`src/rtl/fir_decim_fifo_pkg.sv`:
```
// Shared constants and types for the FIR decimator / FIFO output stage.
// FIR_DATA_W is also the output width of the fir_lp filter feeding this stage.
package fir_decim_fifo_pkg;

  localparam int FIR_DATA_W         = 32;
  localparam int FIR_DECIM_DEF      = 4;
  localparam int FIR_FIFO_DEPTH_DEF = 8;

  // The bit order is {write, read}, which matches the FIFO's level update.
  typedef enum logic [1:0] {
    FIFO_IDLE = 2'b00,
    FIFO_POP  = 2'b01,
    FIFO_PUSH = 2'b10,
    FIFO_BOTH = 2'b11
  } fifo_op_e;

  // A counter always needs at least one bit, even when DECIM is 1.
  function automatic int cntWidth(input int n);
    return (n > 1) ? $clog2(n) : 1;
  endfunction

endpackage

```
`src/rtl/fir_decim_fifo_fwft.sv`:
```
// First-word-fall-through synchronous FIFO. The head word is readable
// combinationally whenever the FIFO is non-empty, and rd_data is zero when it is empty.
module sync_fifo_fwft
  import fir_decim_fifo_pkg::*;
#(
  parameter int DATA_W = FIR_DATA_W,
  parameter int DEPTH  = FIR_FIFO_DEPTH_DEF,
  localparam int AW    = $clog2(DEPTH)
) (
  input  logic              clk,
  input  logic              reset_n,
  input  logic              wr_en,
  input  logic [DATA_W-1:0] wr_data,
  input  logic              rd_en,
  output logic [DATA_W-1:0] rd_data,
  output logic              empty,
  output logic              full,
  output logic [AW:0]       level
);

  logic [DATA_W-1:0] mem [DEPTH];
  logic [AW-1:0]     wrPtr_q, wrPtr_d;
  logic [AW-1:0]     rdPtr_q, rdPtr_d;
  logic [AW:0]       level_q, level_d;
  logic              wrOk, rdOk;
  fifo_op_e          op;

  assign empty = (level_q == '0);
  assign full  = (level_q == (AW + 1)'(DEPTH));
  assign level = level_q;

  // On a full FIFO a write is accepted only together with a read. The write
  // then lands in the slot that the read is freeing.
  assign rdOk = rd_en && !empty;
  assign wrOk = wr_en && (!full || rdOk);
  assign op   = fifo_op_e'({wrOk, rdOk});

  always_comb begin
    wrPtr_d = wrPtr_q;
    rdPtr_d = rdPtr_q;
    level_d = level_q;
    if (wrOk) wrPtr_d = wrPtr_q + 1'b1;
    if (rdOk) rdPtr_d = rdPtr_q + 1'b1;
    case (op)
      FIFO_PUSH: level_d = level_q + 1'b1;
      FIFO_POP:  level_d = level_q - 1'b1;
      default:   level_d = level_q;
    endcase
  end

  always_ff @(posedge clk or negedge reset_n) begin
    if (!reset_n) begin
      wrPtr_q <= '0;
      rdPtr_q <= '0;
      level_q <= '0;
    end else begin
      wrPtr_q <= wrPtr_d;
      rdPtr_q <= rdPtr_d;
      level_q <= level_d;
    end
  end

  // The storage has no reset. Stale words are never seen because rd_data
  // is gated by the empty flag.
  always_ff @(posedge clk) begin
    if (wrOk) mem[wrPtr_q] <= wr_data;
  end

  assign rd_data = empty ? '0 : mem[rdPtr_q];

endmodule

```
`src/rtl/fir_decim_fifo.sv`:
```
// Keeps 1 of every DECIM enabled FIR samples and buffers the kept samples for a slow
// consumer. When the buffer is full, an extra sample is dropped and the sticky overflow flag is set.
module fir_decim_fifo
  import fir_decim_fifo_pkg::*;
#(
  parameter int DATA_W = FIR_DATA_W,
  parameter int DECIM  = FIR_DECIM_DEF,
  parameter int DEPTH  = FIR_FIFO_DEPTH_DEF,
  localparam int AW    = $clog2(DEPTH)
) (
  input  logic              clk,
  input  logic              reset_n,
  input  logic [DATA_W-1:0] in_data,
  input  logic              in_en,
  output logic [DATA_W-1:0] out_data,
  output logic              out_valid,
  input  logic              out_ready,
  output logic [AW:0]       level,
  output logic              overflow,
  input  logic              clr_ovf
);

  localparam int            CW       = cntWidth(DECIM);
  localparam logic [CW-1:0] CNT_LAST = CW'(DECIM - 1);

  logic [CW-1:0] cnt_q, cnt_d;
  logic          overflow_q, overflow_d;
  logic          push, pop, fifoEmpty, fifoFull, wrEn;

  assign push      = in_en && (cnt_q == CNT_LAST);
  assign out_valid = !fifoEmpty;
  assign pop       = out_valid && out_ready;
  assign wrEn      = push && (!fifoFull || pop);
  assign overflow  = overflow_q;

  // The counter advances only on enabled cycles. A set request beats a clear request in the same cycle.
  always_comb begin
    cnt_d      = cnt_q;
    overflow_d = overflow_q;
    if (in_en) cnt_d = (cnt_q == CNT_LAST) ? '0 : cnt_q + 1'b1;
    if (clr_ovf) overflow_d = 1'b0;
    if (push && fifoFull && !pop) overflow_d = 1'b1;
  end

  always_ff @(posedge clk or negedge reset_n) begin
    if (!reset_n) begin
      cnt_q      <= '0;
      overflow_q <= 1'b0;
    end else begin
      cnt_q      <= cnt_d;
      overflow_q <= overflow_d;
    end
  end

  sync_fifo_fwft #(
    .DATA_W(DATA_W),
    .DEPTH (DEPTH)
  ) uFifo (
    .clk    (clk),
    .reset_n(reset_n),
    .wr_en  (wrEn),
    .wr_data(in_data),
    .rd_en  (pop),
    .rd_data(out_data),
    .empty  (fifoEmpty),
    .full   (fifoFull),
    .level  (level)
  );

endmodule

```
`config.mk`:
```
export PLATFORM = ihp-sg13g2
export DESIGN_NAME = fir_decim_fifo
export DESIGN_NICKNAME = d
export VERILOG_FILES = /design/src/rtl/fir_decim_fifo_pkg.sv /design/src/rtl/fir_decim_fifo_fwft.sv /design/src/rtl/fir_decim_fifo.sv
export SDC_FILE = /design/constraint.sdc
export NUM_CORES = 1
export LEC_CHECK = 0
export BUFFER_PORTS_ARGS = -buffer_cell sg13g2_buf_2
export CORE_MARGIN = 20
export CORE_UTILIZATION = 44
export DETAILED_ROUTE_END_ITERATION = 16
export GPL_TIMING_DRIVEN = 0
export PLACE_DENSITY = 0.62
export SLEW_MARGIN = 20
export SYNTH_ARGS = -nofsm -noshare
export SYNTH_HDL_FRONTEND = slang
export SYNTH_SLANG_ARGS = --single-unit
```
`constraint.sdc`:
```
create_clock -name clk -period 2.5 [get_ports clk]
set_input_delay 0.125 -clock clk [delete_from_list [all_inputs] [get_ports clk]]
set_output_delay 0.125 -clock clk [all_outputs]
set_load 0.05 [all_outputs]
```
### Yosys cells after proc, flatten, opt, wreduce, memory -nomap -nowiden

Memories as Yosys holds them, arrays and structs flattened.
Cells that the tools add are included.

* add/subtract/negate cells: 5
* multiplexer cells: 7
* equal/unequal tests: 4
* reduce and logical (&&, ||, !) cells: 15

Operators with widths (count)
* $mux W32: 1
* $pmux W4 S2: 1
* $logic_and A1 B1 Y1: 7
* $add A3 B1 Y3 const B: 2
* $add A4 B1 Y4 const B: 1
* $eq A2 B2 Y1 const B: 2
* $eq A4 B4 Y1 const B: 1
* $logic_not A4 Y1: 1
* $mux W1: 4
* $reduce_bool A2 Y1: 2
* $sub A4 B1 Y4 const B: 1
* $logic_not A1 Y1: 3
* $add A2 B1 Y2 const B: 1
* $eq A2 B1 Y1 const B: 1
* $logic_or A1 B1 Y1: 2
* $mux W2: 1

* word-level logic and storage cells: 37
* register bits: 13
* bits in writable memories: 256
* memories kept: 1
* input port bits: 37

Memories
* uFifo.mem: words 8, width 32, rd ports 1, clocked after memory_dff 0, wr ports 1, RTL line fir_decim_fifo_fwft.sv:21 `logic [DATA_W-1:0] mem [DEPTH];`

### Logic depth before layout (Yosys ltp)

* word-level depth: 8
* depth in mapped cells: 8

### Modules after synthesis

Synthesis repeated with hierarchy kept, for this count alone.

* cells, all modules: 823
* area, all modules: 22901.9 um^2

Modules (own cells, without submodules)
* sync_fifo_fwft: instances 1, cells each 809, sequential area each 13031.0 um^2, area each 22646.1 um^2
* fir_decim_fifo: instances 1, cells each 14, sequential area each 147.0 um^2, area each 255.8 um^2

### Worst setup path after synthesis

No wires, ideal clock.

* kind: reg2out
* start: reg uFifo.level_q[0] (netlist: uFifo.level[0])
* end: out out_data[18]
* setup slack: 835 ps
* required time: 2375 ps
* stages on the path, launching flop included: 7
* arrival: 1540 ps
* path through: dfrbpq_1 buf_2 nor4_1 inv_1 buf_1 o21ai_1 nor3_1

* longest elaborated chain between the ends: 2

Ends and longest elaborated chain
* start: declaration: RTL line fir_decim_fifo_fwft.sv:24 `logic [AW:0] level_q, level_d;`
* start signal: assignment: RTL line fir_decim_fifo_fwft.sv:59 `level_q <= level_d;`
* $logic_not A4 Y1: RTL line fir_decim_fifo_fwft.sv:28 `assign empty = (level_q == '0);`
* $mux W32: RTL line fir_decim_fifo_fwft.sv:69 `assign rd_data = empty ? '0 : mem[rdPtr_q];`
* end: declaration: RTL line fir_decim_fifo.sv:15 `output logic [DATA_W-1:0] out_data,`

Every way passes these cells.

### Final worst setup path

* start: reg uFifo.rdPtr_q[1]
* end: out out_data[18]

* longest elaborated chain between the ends: 2

Ends and longest elaborated chain
* start: declaration: RTL line fir_decim_fifo_fwft.sv:23 `logic [AW-1:0] rdPtr_q, rdPtr_d;`
* start signal: assignment: RTL line fir_decim_fifo_fwft.sv:58 `rdPtr_q <= rdPtr_d;`
* $mem_v2 Z8 W32
* $mux W32: RTL line fir_decim_fifo_fwft.sv:69

Every way passes these cells.

==> metrics.md <==
| Metric | Value |
|---|---|
| Xor/xnor share of the synthesized area | `less than 1%` |
| Worst path arrival time | `2.17 ns` |
| Setup CP Type | `register to output pin` |
| Largest net degree at the start of global routing | `9` |
| # nets final | `1465` |
| Status | `finished clean` |
| Drt initial violations | `a little over 300` |
| Post-DP HPWL | `around 35000 um` |
| DRC | `0` |
| Area post-placement | `26200 sq um` |
| Mux contribution to synthesized area | `27.2%` |
| Multi-input gate area | `between 9000 and 10000 sq um` |
| Port Buffer Count | `41` |
| Total CTS buffers | `43` |
| Fin Setup TNS | `0 ns` |
| Cell with the most instances after synthesis | `mux2_1` |
| Clock slew at reported path FFs | `0.03 ns` |
| Critical Path End | `out_data[18]` |
| Startpoint types | `register` |
| Tcrit/Tclk final | `approximately 92%` |
| Highest fanout seen on the critical path | `8` |
| Worst Setup SP | `uFifo.rdPtr_q[1]` |
| GPL Wtd Cong | `about 0.48` |
| P per Cell Area | `about 660 nW/um^2` |
| Leakage | `1690 nW` |
| Cell area after layout | `28300 sq um` |
| Share of cells above drive strength 1 | `about 9.8%` |
| Complex-gate fraction of the synthesized area | `2.82%` |
| Worst-Skew Late Latency | `between 0.3 and 0.4 ns` |
| Final hold violation count | `0` |
| Register-to-Register Path Depth | `7` |
| Sequential element share of the synthesized area | `56.0%` |
| Register Area | `between 10000 and 15000 sq um` |
| Max IR drop VDD | `0.00650 V` |
| Antenna violations before repair | `0` |
| Origin of the critical flop-to-flop path | `uFifo.level[0]` |
| Die height | `271 um` |
| Post-synth top cells | `mux2_1, dfrbpq_1, buf_1, o21ai_1, nand2_1` |
| Slew margin rel. | `73.9%` |
| Synth cell types | `32` |
| Clock Skews | `0.00559 ns` |
| RSZ-0062 raised after global routing | `false` |
| Highest clock rate | `0.436 GHz` |
| Top cell type by total area after synthesis | `dfrbpq_1` |
| Pins over their fanout limit | `0` |
| Tapcells | `0` |
| Clock root buffer | `buf_8` |
| Area grow syn2layout | `20.3%` |
| Die area | `73500 sq um` |
| Yosys top cell area share | `56.0%` |
| Syn Std Cell Area | `23500 sq um` |
| CP Capture Type | `output pin` |
| Number of global-route vias before repair | `roughly 9100` |
| Gr usage total | `8.26%` |
| CTS tree | `done` |
| Critical R2R Capture | `uFifo.mem[1][30]` |
| Synth top area cells | `dfrbpq_1, mux2_1, o21ai_1` |
| Max Cap Viol | `0` |
| CORE AREA | `about 52000 sq um` |
| Hold Crit Class | `input pin to register` |
| Syn Area/Cell | `23.0 sq um` |
| Final hold slack | `roughly 0.080 ns` |
| Syn Inst Count | `1024` |
| Rows | `60` |
| Post-detailed-routing wire length | `45900 um` |
| Starting Density | `44.9%` |
| WP data required | `2.38 ns` |
| Post-CTS Setup Inserts | `0` |
| Main combinational cell family by area after synthesis | `multiplexers` |
| Die W | `271 um` |
| Yosys reg bits | `269` |
| Overflow after GRT | `0` |
| H-tree depth | `3` |
| Clock Sinks | `269` |
| I/O pin cnt | `75` |
| Layout fillers | `approximately 2800` |
| Vias | `approximately 8200` |
| First-pass GRT wire length | `between 60000 and 70000 um` |
| 1st-pass router iterations | `4` |
| Simple-gate share of the synthesized area | `7.78%` |
| Final setup vio count | `0` |
| Synth Warn # | `1` |
| Post-route minimum period | `2.29 ns` |
| Final Power | `roughly 19 mW` |
| Max Buffers Root-to-Sink | `3` |
| Top_reg_cell synth | `dfrbpq_1` |
| Wire per inst | `32.0 um` |
| Post-route ant nets | `0` |
| Slew Limit Fails | `0` |
| Diode count | `0` |
| Actual slew at the worst max-slew pin | `0.654 ns` |
| Routed vias/inst | `about 5.7` |
| R2R Setup Slk | `approximately 0.53 ns` |
==> logic make-up after synthesis <==
logic type	after synthesis
AO/OA/AOI/OAI	73
XOR/XNOR	8
buffers and inverters	113
flip-flops	269
multiplexers	353
other	1
AND/OR/NAND/NOR	207
==> critical path, cell delays in order (launching register included) <==
cell and delay (ns):
dfrbpq_1 0.17, buf_2 0.07, buf_1 0.17, buf_2 0.14, buf_1 0.22, buf_1 0.19
buf_1 0.23, nand2_1 0.10, nand3_1 0.07, o21ai_1 0.06, nor3_1 0.22, buf_2 0.21
==> registers in the layout, summed over array words and instances (netlist names) <==
signal	count
cnt_q	2
uFifo.rdPtr_q	3
uFifo.mem	256
uFifo.level	4
overflow	1
uFifo.wrPtr_q	3
==> worst min path at each step <==
stage,startpoint,end,slack [ns],cells after the start
after floorplan,in_en,cnt_q[0],0.20,1
after global placement,cnt_q[1],cnt_q[1],0.28,1
after detailed placement,overflow,overflow,0.28,2
after CTS,out_ready,uFifo.level[0],0.05,4
after global routing,out_ready,uFifo.level[0],0.07,4
final,out_ready,uFifo.level[0],0.08,4
==> per-layer routing <==
metal / vias to the layer above / wire length [um] / track usage, %
Metal1: 4360 / - / -
Metal2: 3796 / 23900 / 19.6
Metal3: 75 / 21500 / 14.0
Metal4: 0 / 500 / 0.106
Metal5: - / 0 / 0
==> per-stage QoR <==
| step | utilization, % | instances | worst slack [ns] |
|---|---|---|---|
| 6_report | 54.0 | 1433 | 0.207 |
| 3_5_place_dp | 50.0 | 1381 | 0.377 |
| 4_1_cts | 54.0 | 1433 | 0.0160 |
| 3_3_place_gp | 49.2 | 1320 | 0.739 |
| 2_1_floorplan | - | 1279 | 0.835 |
| 5_1_grt | 54.0 | 1433 | 0.00345 |
==> power breakdown <==
part	switching (mW)	internal (mW)
clock network	1.32	2.61
logic	3.16	2.62
registers	0.570	8.32
==> cell type report <==
cell class / count / area share [%]
Sequential cell: 269 / 46.6
Multi-Input combinational cell: 641 / 31.9
Clock buffer: 50 / 7.25
Tie cell: 256 / 6.57
Buffer: 109 / 4.58
Timing Repair Buffer: 104 / 3.01
Inverter: 4 / 0.0770
==> layout by cell type, fill, tap and decap left out, drive strengths merged, types with 2 or more instances in the layout <==
cell type    instances
mux2               353
dfrbpq             269
buf                261
tiehi              256
o21ai               71
nand2               40
nand2b              38
nor2                37
nand3               37
nor3                35
nor4                 6
xnor2                5
inv                  4
xor2                 3
or4                  3
and3                 2
and2                 2
nand3b               2
dlygate4sd3          2
==> timing repair <==
action,CTS,global route
hold buffers,2,0
cloned,0,0
setup endpoints to repair,1,5
hold endpoints to repair,2,0
gates resized for setup,1,3
Note: power is estimated with default switching activity, not from simulation.
